===== src/rtl/mul_div_unit_pkg.sv =====
// Shared constants for the multiply/divide unit: op encodings, FSM states and
// the iteration mode selector used by the datapath step.
package mul_div_unit_pkg;

  localparam logic [1:0] MULDIV_MULTU = 2'b00;
  localparam logic [1:0] MULDIV_DIVU  = 2'b01;
  localparam logic [1:0] MULDIV_MULT  = 2'b10;
  localparam logic [1:0] MULDIV_DIV   = 2'b11;

  typedef enum logic [1:0] {
    MULDIV_IDLE   = 2'd0,
    MULDIV_RUN    = 2'd1,
    MULDIV_FINISH = 2'd2
  } muldiv_state_t;

  typedef enum logic {
    STEP_MUL = 1'b0,
    STEP_DIV = 1'b1
  } step_mode_t;

endpackage


===== src/rtl/mul_div_unit_if.sv =====
// Pipeline-side bus of the multiply/divide unit: request, HI/LO moves and results.
interface mul_div_unit_if #(
  parameter int N = 32
);
  logic         start;
  logic [1:0]   op;
  logic [N-1:0] inA;
  logic [N-1:0] inB;
  logic         write_hi;
  logic         write_lo;
  logic [N-1:0] write_data;
  logic         busy;
  logic         done;
  logic [N-1:0] hi;
  logic [N-1:0] lo;
  logic         div_by_zero;

  modport master (
    output start, op, inA, inB, write_hi, write_lo, write_data,
    input  busy, done, hi, lo, div_by_zero
  );

  modport slave (
    input  start, op, inA, inB, write_hi, write_lo, write_data,
    output busy, done, hi, lo, div_by_zero
  );
endinterface


===== src/rtl/mul_div_step.sv =====
// One combinational iteration: shift-add multiply on {carry, P, multiplier}
// or restoring divide on {remainder, quotient}.
module mul_div_step
  import mul_div_unit_pkg::*;
#(
  parameter int N = 32
) (
  input  step_mode_t   mode,
  input  logic [2*N:0] acc,
  input  logic [N-1:0] operand,
  output logic [2*N:0] acc_next
);
  logic [N:0] sum;
  logic [N:0] shifted;
  logic [N:0] trial;

  always_comb begin
    sum      = acc[2*N:N] + (acc[0] ? {1'b0, operand} : '0);
    shifted  = acc[2*N-1:N-1];
    // Trial sign bit is reliable: remainder*2+bit is always below 2*divisor.
    trial    = shifted - {1'b0, operand};
    acc_next = '0;
    if (mode == STEP_MUL)
      acc_next = {1'b0, sum, acc[N-1:1]};
    else if (trial[N])
      acc_next = {1'b0, shifted[N-1:0], acc[N-2:0], 1'b0};
    else
      acc_next = {1'b0, trial[N-1:0], acc[N-2:0], 1'b1};
  end
endmodule


===== src/rtl/mul_div_unit.sv =====
// Iterative MIPS mult/multu/div/divu unit with HI/LO registers, N+1 cycle latency.
// Signed operation is built only when MULDIV_SIGNED_EN is defined.
module mul_div_unit #(
  parameter int N = 32
) (
  input logic           clock,
  input logic           reset,
  mul_div_unit_if.slave bus
);
  import mul_div_unit_pkg::*;

  localparam int CW = $clog2(N);

  muldiv_state_t state, state_next;
  logic [CW-1:0] count;
  logic [2*N:0]  acc, acc_next;
  logic [N-1:0]  operand, a_mag, b_mag;
  logic [N-1:0]  hi_reg, lo_reg, hi_res, lo_res;
  step_mode_t    mode;
  logic          accept, iterate, finish, reg_write;
  logic          div_zero, dz_reg, done_reg;

`ifdef MULDIV_SIGNED_EN
  logic a_neg, b_neg, neg_q, neg_r;

  function automatic logic [N-1:0] cond_neg(input logic [N-1:0] v, input logic neg);
    return neg ? -v : v;
  endfunction

  function automatic logic [2*N-1:0] cond_neg_wide(input logic [2*N-1:0] v, input logic neg);
    return neg ? -v : v;
  endfunction

  assign a_neg = bus.op[1] & bus.inA[N-1];
  assign b_neg = bus.op[1] & bus.inB[N-1];
  assign a_mag = a_neg ? -bus.inA : bus.inA;
  assign b_mag = b_neg ? -bus.inB : bus.inB;

  always_ff @(posedge clock) begin
    if (accept) begin
      neg_q <= a_neg ^ b_neg;
      neg_r <= a_neg;
    end
  end
`else
  logic unused_sign_sel;
  assign unused_sign_sel = bus.op[1];
  assign a_mag = bus.inA;
  assign b_mag = bus.inB;
`endif

  always_ff @(posedge clock) begin
    if (reset) state <= MULDIV_IDLE;
    else       state <= state_next;
  end

  always_comb begin
    state_next = state;
    case (state)
      MULDIV_IDLE:   if (bus.start) state_next = MULDIV_RUN;
      MULDIV_RUN:    if (count == '0) state_next = MULDIV_FINISH;
      MULDIV_FINISH: state_next = MULDIV_IDLE;
      default:       state_next = MULDIV_IDLE;
    endcase
  end

  always_comb begin
    accept    = 1'b0;
    iterate   = 1'b0;
    finish    = 1'b0;
    reg_write = 1'b0;
    case (state)
      MULDIV_IDLE: begin
        accept    = bus.start;
        reg_write = 1'b1;
      end
      MULDIV_RUN:    iterate = 1'b1;
      MULDIV_FINISH: finish  = 1'b1;
      default: ;
    endcase
    bus.busy = (state != MULDIV_IDLE);
  end

  always_ff @(posedge clock) begin
    if (reset)
      count <= '0;
    else if (accept)
      count <= CW'(N-1);
    else if (iterate && count != '0)
      count <= count - 1'b1;
  end

  // Divide keeps the dividend in the quotient half; multiply keeps the multiplier there.
  always_ff @(posedge clock) begin
    if (accept) begin
      mode <= step_mode_t'(bus.op[0]);
      if (bus.op[0]) begin
        acc     <= {1'b0, {N{1'b0}}, a_mag};
        operand <= b_mag;
      end else begin
        acc     <= {1'b0, {N{1'b0}}, b_mag};
        operand <= a_mag;
      end
    end else if (iterate) begin
      acc <= acc_next;
    end
  end

  mul_div_step #(.N(N)) u_step (
    .mode     (mode),
    .acc      (acc),
    .operand  (operand),
    .acc_next (acc_next)
  );

  assign div_zero = (mode == STEP_DIV) && (operand == '0);

  always_comb begin
    hi_res = acc[2*N-1:N];
    lo_res = acc[N-1:0];
`ifdef MULDIV_SIGNED_EN
    if (mode == STEP_MUL) begin
      {hi_res, lo_res} = cond_neg_wide(acc[2*N-1:0], neg_q);
    end else begin
      hi_res = cond_neg(acc[2*N-1:N], neg_r);
      lo_res = cond_neg(acc[N-1:0], neg_q);
    end
`endif
    // A zero divisor leaves the dividend in the remainder; the quotient is forced.
    if (div_zero) lo_res = '1;
  end

  always_ff @(posedge clock) begin
    if (reset) begin
      hi_reg   <= '0;
      lo_reg   <= '0;
      dz_reg   <= 1'b0;
      done_reg <= 1'b0;
    end else begin
      done_reg <= finish;
      if (accept) dz_reg <= 1'b0;
      if (reg_write && bus.write_hi) hi_reg <= bus.write_data;
      if (reg_write && bus.write_lo) lo_reg <= bus.write_data;
      if (finish) begin
        hi_reg <= hi_res;
        lo_reg <= lo_res;
        dz_reg <= div_zero;
      end
    end
  end

  assign bus.done        = done_reg;
  assign bus.hi          = hi_reg;
  assign bus.lo          = lo_reg;
  assign bus.div_by_zero = dz_reg;
endmodule


===== src/flat_wrapper.sv =====
// flat-port wrapper written by rule: the top's interface ports become plain ports
module mul_div_unit_flat import mul_div_unit_pkg::*;
#(
  parameter int N = 32
)
  (clock, reset, bus_start, bus_op, bus_inA, bus_inB, bus_write_hi, bus_write_lo, bus_write_data, bus_busy, bus_done, bus_hi, bus_lo, bus_div_by_zero);
  mul_div_unit_if #(.N(N)) bus_i ();
  input logic clock;
  input logic reset;
  input wire logic [$bits(bus_i.start)-1:0] bus_start;
  input wire logic [$bits(bus_i.op)-1:0] bus_op;
  input wire logic [$bits(bus_i.inA)-1:0] bus_inA;
  input wire logic [$bits(bus_i.inB)-1:0] bus_inB;
  input wire logic [$bits(bus_i.write_hi)-1:0] bus_write_hi;
  input wire logic [$bits(bus_i.write_lo)-1:0] bus_write_lo;
  input wire logic [$bits(bus_i.write_data)-1:0] bus_write_data;
  output wire logic [$bits(bus_i.busy)-1:0] bus_busy;
  output wire logic [$bits(bus_i.done)-1:0] bus_done;
  output wire logic [$bits(bus_i.hi)-1:0] bus_hi;
  output wire logic [$bits(bus_i.lo)-1:0] bus_lo;
  output wire logic [$bits(bus_i.div_by_zero)-1:0] bus_div_by_zero;
  assign bus_i.start = bus_start;
  assign bus_i.op = bus_op;
  assign bus_i.inA = bus_inA;
  assign bus_i.inB = bus_inB;
  assign bus_i.write_hi = bus_write_hi;
  assign bus_i.write_lo = bus_write_lo;
  assign bus_i.write_data = bus_write_data;
  assign bus_busy = bus_i.busy;
  assign bus_done = bus_i.done;
  assign bus_hi = bus_i.hi;
  assign bus_lo = bus_i.lo;
  assign bus_div_by_zero = bus_i.div_by_zero;
  mul_div_unit #(.N(N)) u_core (.clock(clock), .reset(reset), .bus(bus_i));
endmodule

===== config.mk =====
export PLATFORM = ihp-sg13g2
export DESIGN_NAME = mul_div_unit_flat
export DESIGN_NICKNAME = d
export VERILOG_FILES = /design/src/rtl/mul_div_unit_pkg.sv /design/src/rtl/mul_div_unit_if.sv /design/src/rtl/mul_div_step.sv /design/src/rtl/mul_div_unit.sv /design/src/flat_wrapper.sv
export SDC_FILE = /design/constraint.sdc
export NUM_CORES = 1
export LEC_CHECK = 0
export BUFFER_PORTS_ARGS = -buffer_cell sg13g2_buf_2
export CELL_PAD_IN_SITES_DETAIL_PLACEMENT = 1
export CELL_PAD_IN_SITES_GLOBAL_PLACEMENT = 1
export CORE_MARGIN = 20
export CORE_UTILIZATION = 25
export DETAILED_ROUTE_END_ITERATION = 10
export PLACE_DENSITY_LB_ADDON = 0.1
export SYNTH_ARGS = -nofsm -noshare
export SYNTH_HDL_FRONTEND = slang
export SYNTH_SLANG_ARGS = --single-unit

===== constraint.sdc =====
create_clock -name clock -period 4.19 [get_ports clock]
set_input_delay 0.838 -clock clock [delete_from_list [all_inputs] [get_ports clock]]
set_output_delay 0.838 -clock clock [all_outputs]
set_load 0.005 [all_outputs]

### After elaboration in Yosys (flattened, before gate mapping)

Cells that the tools add are included.

| word-level totals | value |
|---|---|
| bits in registers | 171 |
| bits in latches | 0 |
| RAM bits | 0 |
| memory bits (read-only) | 0 |
| input port bits | 103 |
| output and inout bits | 67 |
| word-level logic and storage cells | 54 |
| memories | 0 |

| operators by class | value |
|---|---|
| add/sub/neg operators | 3 |
| multipliers | 0 |
| div/mod/pow operators | 0 |
| order comparisons | 0 |
| equality and inequality tests | 4 |
| shift-type cells | 0 |
| mux-type cells | 23 |
| bitwise operators | 0 |
| reductions and logical operators | 15 |

Operators by type and width:

| kind | count |
|---|---|
| $mux W32 | 8 |
| $mux W65 | 2 |
| $mux W64 | 2 |
| $add A33 B33 Y33 | 1 |
| $sub A33 B32 Y33 | 1 |
| $logic_not A32 Y1 | 1 |
| $reduce_bool A2 Y1 | 6 |
| $mux W5 | 2 |
| $mux W1 | 6 |
| $logic_not A5 Y1 | 1 |
| $reduce_bool A5 Y1 | 1 |
| $sub A5 B1 Y5 const B | 1 |
| $logic_and A1 B1 Y1 | 4 |
| $mux W2 | 2 |
| $pmux W2 S2 | 1 |
| $eq A2 B1 Y1 const B | 1 |
| $eq A2 B2 Y1 const B | 1 |
| $logic_not A2 Y1 | 1 |
| $ne A2 B1 Y1 const B | 1 |
| $ne A2 B2 Y1 const B | 1 |
| $reduce_and A2 Y1 | 1 |

### Logic depth before layout (Yosys ltp)

Gate-level depths: netlist of the first run.

| logic depth | value |
|---|---|
| word-level depth | 5 |
| gate-level depth with buffers | 18 |
| depth with buffers taken out | 13 |

### Modules after synthesis

A second synthesis of the first run with hierarchy kept.

| second synthesis, totals | value |
|---|---|
| cell total of the unflattened synthesis | 2,070 |
| area total of the unflattened synthesis | 27,844.7 sq um |

By module, submodules not included:

| module | instances | cells an instance | area each (sq um) | sequential area each (sq um) |
|---|---|---|---|---|
| mul_div_unit | 1 | 856 | 15,224.6 | 8,377.1 |
| mul_div_step | 1 | 1,214 | 12,620.1 | 0.0 |

### Least setup slack after synthesis of the first run

Ideal clock, no wire load.

| timing path | value |
|---|---|
| path type | flip-flop to flip-flop |
| from | reg u_core.acc[49] |
| to | reg u_core.acc[60] |
| setup time | 0.122 ns |
| data arrival time | 2.030 ns |
| data required time | 4.068 ns |
| setup slack | 2.038 ns |
| cell stages (with the launch flop) | 19 |
| path buffers | 5 |
| clock period less this slack | 2.152 ns |
| path through | dfrbpq_1 > buf_16 > nand2b_2 > buf_4 > nand2_1 > nor4_2 > and4_1 > buf_2 > nand2_1 > nor2_1 > a21oi_2 > a21oi_2 > a221oi_1 > nor3_2 > xnor2_1 > buf_8 > buf_8 > or4_1 > nand4_1 |

| on the way | value |
|---|---|
| cells in the longest elaborated chain, start to end | 5 |
| elaborated cells on any way between the ends | 6 |
| those cells by class | add/sub: 2; mux: 4 |

Ends and longest elaborated chain:

| item | RTL line | RTL |
|---|---|---|
| from (decl) | mul_div_unit.sv:16 | `logic [2*N:0] acc, acc_next;` |
| from (signal assigned) | mul_div_unit.sv:98 | `acc <= {1'b0, {N{1'b0}}, a_mag};` |
| from (signal assigned) | mul_div_unit.sv:101 | `acc <= {1'b0, {N{1'b0}}, b_mag};` |
| from (signal assigned) | mul_div_unit.sv:105 | `acc <= acc_next;` |
| $sub A33 B32 Y33 | mul_div_step.sv:21 | `trial = shifted - {1'b0, operand};` |
| $mux W64 | mul_div_step.sv:25 | `else if (trial[N])` |
| $mux W64 * | mul_div_step.sv:23 | `if (mode == STEP_MUL)` |
| $mux W65 * | mul_div_unit.sv:104 | `end else if (iterate) begin` |
| $mux W65 * | mul_div_unit.sv:95 | `if (accept) begin` |

Every way passes the cells marked *; elsewhere a longest branch is shown, timed or not. The select of a mux whose other input is x is not followed.
A chain may end at the register's enable or synchronous reset.

### Worst setup path in the final report of the first run

| timing path | value |
|---|---|
| from | reg u_core.acc[32] |
| to | reg u_core.acc[37] |

The elaborated chain is that of the path after synthesis.

==> reports/metrics.yaml, run 1 <==
cts:
  clk_pin_slew_ns: 0.02
  holdBufCountCts: 0
  cts_sinks: 170
  cts_tree: "done"
  cts_setup_buffers: 0
  h-tree-depth: 5
  cts_resized: 0
  cts_root_buffer: "buf_16"
  cts_buffers: 49
  cts.path.max_buffers: 3
  clock_latency_ns: 0.32
finish:
  insertedDiodeCount: 0
  largest_register_ffs: 64
  fin_area_sq_um: 30300
  nets: 2454
  drive_above_1_share_pct: 10.3
  post-route-util_pct: 29.6
  ff_latch_area_sq_um: 8330
  fillers: 7728
  synthToLayoutAreaGrowth_pct: 16.4
  top_register: "u_core.acc"
  multi_input_area_sq_um: 14900
synth:
  syn_area_per_cell_sq_um: 13.1
  synth_top_area_cell: "dfrbpq_1"
  yosysWarnings: 1
  synth_top_area_share_pct: 32.0
  yosysSeqAreaShare_pct: 32.0
  synthDistinctLibCells: 41
  syn_inst: 1977
  synth.area.top_cells: "dfrbpq_1 (32%), o21ai_1 (7.5%), nand2_1 (6.7%), a21oi_1 (5.3%), nor2_1 (4.6%)"
  synth.cell_area_sq_um: 26000
  ys_ff_latch: 170
floorplan:
  die_y_um: 362
  initial_core_util_pct: 25.4
  dieArea_sq_um: 131000
  die_x_um: 362
  ios: 170
  nWellTaps: 0
  row_count: 84
  core-area_sq_um: 102000
drt:
  viasPerCell: 6.26
  drt_iter0_markers: 648
  first_pass_iters: 4
  drt-total-wl_um: 85400
  route.detailed.drc: 0
  vias: 14800
  avgRoutedWirePerCell_um: 36.2
  ant_nets: 0
pwr:
  pwr_density_cell_nw_per_um2: 276
  leakage_nw: 4420
  ir_drop_mv: 4.50
place:
  place_hpwl_um: 70800
  place_area_sq_um: 28000
  port_buffers: 168
  routabilityCongestion: 0.566
  dp_slack_ns: 0.707
timing:
  tightest_slew_ns: 0.826
  post-route-period-util_pct: 81.8
  max_freq_mhz: 292
  finalHoldViolCount: 0
  finClkSkew_ns: 0.0186
  slew_viol_final: 0
  layout_min_cycle_time_ns: 3.43
  slew_headroom_pct: 67.1
  fin_setup_tns_ns: 0
  fanout_violations: 1
  setup_viol_count_final: 0
  rsz0062_at_grt: "false"
  setup_ws_ns: 0.764
critical_path:
  worstPathMaxFanout: 8
  worstSetupStartpointType: "register"
  end_kind: "register"
  critical_path_class: "register to register"
  required_ns: 4.36
  critPathArrivalTime_ns: 3.60
global_routing:
  antenna_found_initial: 0
  grt_pass1_vias: 15800
  track_usage_pct: 8.43
  grt-ovfl-total: 0
  grt_pass1_wl_um: 124000
  grt_max_degree: 17
job:
  max_cap_viol_count: 0
worst_hold_path:
  hold_path.class: "register to register"
run_status:
  violations: "max-fanout violations"
  status: "finished, violations left"
[worst max-delay path, cell delays in order (launching register included)]
cell and delay, ns:
dfrbpq_1 0.22, buf_1 0.16, inv_1 0.10, o21ai_1 0.14, a22oi_1 0.13, o21ai_1 0.30, nand4_1 0.17, nand4_1 0.17
a21oi_2 0.19, a21oi_2 0.12, a221oi_1 0.07, nor3_2 0.22, xnor2_1 0.58, buf_1 0.29, buf_1 0.20, or4_1 0.14
nand4_1 0.10
[final timing paths]
path,startpoint,slack (ns),cells after the start,end
worst min register to register,u_core.operand[29],0.28,2,u_core.operand[29]
worst max register to register,u_core.acc[32],0.76,16,u_core.acc[37]
worst max-delay path,u_core.acc[32],0.76,16,u_core.acc[37]
worst min-delay path,u_core.operand[29],0.28,2,u_core.operand[29]
[metal layers]
layer	wire length (um)	vias up	GRT usage [%]	share of wire, %
Metal1	-	7628	-	-
Metal2	40900	6960	18.3	48
Metal3	43500	170	15.6	51
Metal4	969	0	0	1.1
Metal5	0	-	0	0
[Yosys cell counts]
master / n
inv_1: 58
tiehi: 1
nor4_1: 21
nand4_1: 57
nor3_1: 37
a22oi_1: 99
buf_1: 160
xnor2_1: 71
a21oi_2: 3
buf_4: 15
nand3_1: 86
a221oi_1: 55
xor2_1: 21
nor2b_2: 2
nand2b_2: 4
nor2b_1: 33
inv_8: 1
a21o_1: 21
buf_2: 38
nor2_2: 1
a21oi_1: 153
buf_8: 21
nand3b_1: 11
or2_1: 15
or2_2: 1
and4_1: 6
or3_1: 5
and3_2: 2
nand2b_1: 74
nor3_2: 2
and2_1: 19
mux2_1: 45
o21ai_1: 215
nand2_1: 240
and3_1: 14
dfrbpq_1: 170
buf_16: 4
inv_2: 5
nor4_2: 3
nor2_1: 165
or4_1: 23
[metrics by stage]
step	total power [mW]	instances	hold slack [ns]
2_1_floorplan	5.15	2146	0.269
3_3_place_gp	5.91	2300	0.272
3_5_place_dp	5.95	2300	0.281
4_1_cts	8.41	2359	0.288
5_1_grt	8.86	2359	0.304
6_report	8.34	2359	0.285
[layout by cell type, fill, tap and decap left out, types with 86 or more instances in the layout]
master,instances
nor2_1,165
dfrbpq_1,170
buf_1,223
tiehi,170
a21oi_1,153
nand2_1,240
a22oi_1,99
buf_2,169
nand3_1,86
o21ai_1,215
[where the power goes]
part,internal [mW],total (mW),switching [mW]
logic,1.05,2.96,1.91
registers,2.65,2.95,0.307
clock network,1.70,2.42,0.715
total,5.40,8.34,2.93
[area by class of cell]
| type | instances | area share [%] |
|---|---|---|
| clock buffers | 49 | 7.35 |
| inverters | 64 | 1.22 |
| multi-input cells | 1504 | 49.2 |
| clock inverters | 10 | 0.180 |
| flip-flops and latches | 170 | 27.5 |
| tie cells | 170 | 4.08 |
| repair buffers | 392 | 10.4 |
[cell families (layout without fill, tap and decap cells)]
logic type / count (synthesis) / count (layout) / share of synthesized area, %
compound gates: 546 / 546 / 21.2
buf+inv: 302 / 515 / 10.7
simple gates: 821 / 821 / 27.8
mux: 45 / 45 / 3.14
xor+xnor: 92 / 92 / 5.14
flops: 170 / 170 / 32.0
other cells: 1 / 170 / 0.0279
Power figures use the tool's default switching activity.
==> run 2: changes to the inputs <==
==> constraint.sdc (replaced) <==
create_clock -name clock -period 2.8 [get_ports clock]
set_input_delay 0.56 -clock clock [delete_from_list [all_inputs] [get_ports clock]]
set_output_delay 0.56 -clock clock [all_outputs]
set_load 0.005 [all_outputs]
==> reports/metrics.yaml, run 2 (synthesis results as in run 1) <==
timing:
  finClkSkew_ns: 0.0170  # -0.00162 ns
  setup_viol_count_final: 0  # unchanged
  layout_min_cycle_time_ns: 2.55  # -0.874 ns
  tightest_slew_ns: 0.523  # -0.302 ns
  fanout_violations: 1  # unchanged
  post-route-period-util_pct: 91.1  # +9.4 points
  hold-worst-slack_ns: 0.287  # +0.00214 ns
  slew_viol_final: 0  # unchanged
  max_freq_mhz: 392  # +34%
  setup_ws_ns: 0.248  # -0.516 ns
  slew_headroom_pct: 79.1  # +12 points
  rsz0062_at_grt: "true"
  fin_setup_tns_ns: 0  # unchanged
  finalHoldViolCount: 0  # unchanged
critical_path:
  reg2reg_slack_ns: 0.25  # -0.52 ns
  critPathBufInv: 4  # unchanged
  worstSetupStartpointType: "register"
  cp.depth: 16  # unchanged
  critPathArrivalTime_ns: 2.74  # -0.86 ns
  critical_path_class: "register to register"
  crit_chain: "buf_1 > o21ai_1 > a221oi_1 > buf_2 > nor2_1 > a221oi_1 > buf_4 > o21ai_1 > a221oi_1 > buf_1 > nand2b_2 > nand2_1 > a221oi_1 > nor3_1 > xnor2_1 > a21o_1"
  critPathTopFamily: "compound AO/OA/AOI/OAI gates"
  end_kind: "register"
  r2r_cells: 16  # unchanged
  worst_path_most_repeated_cell: "a221oi_1"
  timing.rr.end: "u_core.acc[62]"
  cp-endpoint: "u_core.acc[62]"
  slowest_stage: "dfrbpq_1"
  reg2reg_from: "u_core.operand[14]"
  startpoint: "u_core.operand[14]"
  worstPathMaxFanout: 7  # -1
  required_ns: 2.99  # -1.37 ns
  cpPeakStageDelay_ns: 0.26  # -0.32 ns
run_status:
  status: "finished, violations left"
  violations: "max-fanout violations"
global_routing:
  grt_pass1_wl_um: 124000  # +0.18%
  antenna_found_initial: 0  # unchanged
  grt_pass1_vias: 16100  # +2.4%
  grt_max_degree: 17  # unchanged
  grt-ovfl-total: 0  # unchanged
  track_usage_pct: 8.44  # +0.0093 points
place:
  dp_cells: 2362  # +2.7%
  port_buffers: 168  # unchanged
  place_area_sq_um: 28600  # +2.2%
  place_hpwl_um: 71000  # +0.35%
  dp_slack_ns: 0.126  # -0.581 ns
  routabilityCongestion: 0.562  # -0.71%
floorplan:
  die_x_um: 362  # unchanged
  row_count: 84  # unchanged
  ios: 170  # unchanged
  die_y_um: 362  # unchanged
  core-area_sq_um: 102000  # unchanged
  nWellTaps: 0  # unchanged
  dieArea_sq_um: 131000  # unchanged
  initial_core_util_pct: 25.4  # unchanged
finish:
  largest_register_ffs: 64  # unchanged
  drive_above_1_share_pct: 12.0  # +1.7 points
  mostFrequentLayoutCell: "buf_1"
  ff_latch_area_sq_um: 8330  # about the same
  fillers: 7754  # +0.34%
  synthToLayoutAreaGrowth_pct: 19.0
  fin_cells: 2426  # +2.8%
  fin_area_sq_um: 30900  # +2.3%
  insertedDiodeCount: 0  # unchanged
  top_register: "u_core.acc"
  multi_input_area_sq_um: 14900  # +0.12%
  layout_common_cells: "buf_1 (248), nand2_1 (240), o21ai_1 (215), buf_2 (198), tiehi (170)"
  nets: 2521  # +2.7%
drt:
  route.detailed.drc: 0  # unchanged
  viasPerCell: 6.20  # -0.90%
  first_pass_iters: 5  # +1
  avgRoutedWirePerCell_um: 35.3  # -2.5%
  route.metal4.wl_um: 1150  # +18%
  wl_metal2_um: 41500  # +1.3%
  ant_nets: 0  # unchanged
  metal3RoutedLength_um: 43000  # -1.2%
  vias: 15000  # +1.9%
  drt-total-wl_um: 85600  # +0.27%
  drt_iter0_markers: 586  # -9.6%
cts:
  clk_pin_slew_ns: 0.02  # about the same
  cts_buffers: 49  # unchanged
  cts_tree: "done"
  clock_latency_ns: 0.32  # about the same
  cts_sinks: 170  # unchanged
  cts_root_buffer: "buf_16"
  cts.path.max_buffers: 3  # unchanged
  holdBufCountCts: 0  # unchanged
  h-tree-depth: 5  # unchanged
pwr:
  p_switching_mw: 4.41  # +51%
  swShare_pct: 34.8  # -0.40 points
  pwr_density_cell_nw_per_um2: 410  # +49%
  p_clk_share_pct: 28.6  # -0.4 points
  power_frac_seq_pct: 35.0  # -0.4 points
  ir_drop_mv: 5.95  # +32%
  leakage_nw: 4380  # -0.93%
  p_comb_share_pct: 36.5  # +1.0 points
  p_int_mw: 8.27  # +53%
worst_hold_path:
  hold_path.class: "register to register"
job:
  max_cap_viol_count: 0  # unchanged
run 2: worst min path at each step:
stage	slack [ns]	cells after the start	start	endpoint
after floorplan	0.27	1	u_core.count[4]	u_core.state[1]
after global placement	0.27	2	u_core.operand[29]	u_core.operand[29]
after detailed placement	0.28	2	u_core.operand[29]	u_core.operand[29]
after CTS	0.29	2	u_core.operand[29]	u_core.operand[29]
after global routing	0.31	2	u_core.operand[29]	u_core.operand[29]
final	0.29	2	u_core.operand[29]	u_core.operand[29]
run 2: metal layers:
| layer | vias up | GRT usage [%] | share of wire, % |
|---|---|---|---|
| Metal1 | 7751 | - | - |
| Metal5 | - | 0 | 0.023 |
| Metal3 | 190 | 15.3 | 50 |
| Metal2 | 7098 | 18.7 | 48 |
| Metal4 | 2 | 0.0257 | 1.3 |
run 2: cell type report:
class / instances / area share (%)
sequential: 170 / 26.9
tie: 170 / 3.99
inverter: 64 / 1.20
multi-input combinational: 1504 / 48.2
timing repair buffer: 459 / 12.3
clock inverter: 10 / 0.176
clock buffer: 49 / 7.18
run 2: metrics by stage:
stage	power, mW	util, %
global route	13.5	30.3
CTS	12.8	30.2
detailed placement	9.09	28.0
finish	12.7	30.3
floorplan	7.71	-
global placement	9.02	28.0
run 2: power by group through the flow:
stage / Sequential (mW) / Clock, mW / Combinational (mW)
3_5_place_dp: 4.48 / 0 / 4.62
2_1_floorplan: 4.10 / 0 / 3.60
4_1_cts: 4.46 / 3.69 / 4.64
5_1_grt: 4.52 / 3.81 / 5.18
3_3_place_gp: 4.47 / 0 / 4.54
6_report: 4.44 / 3.62 / 4.63
run 2: tightest hold or removal path, delay by kind of cell, from the launching register on:
kind / cells / cell delay, ns
AOI/OAI and AO/OA: 1 / 0.04
DFF: 1 / 0.17
and+or+nand+nor: 1 / 0.04
run 2: what timing repair did:
action	in CTS	in global routing
setup endpoints to repair	0	17
setup buffers	0	5
endpoints found under the hold margin	0	0
resized for setup	0	7
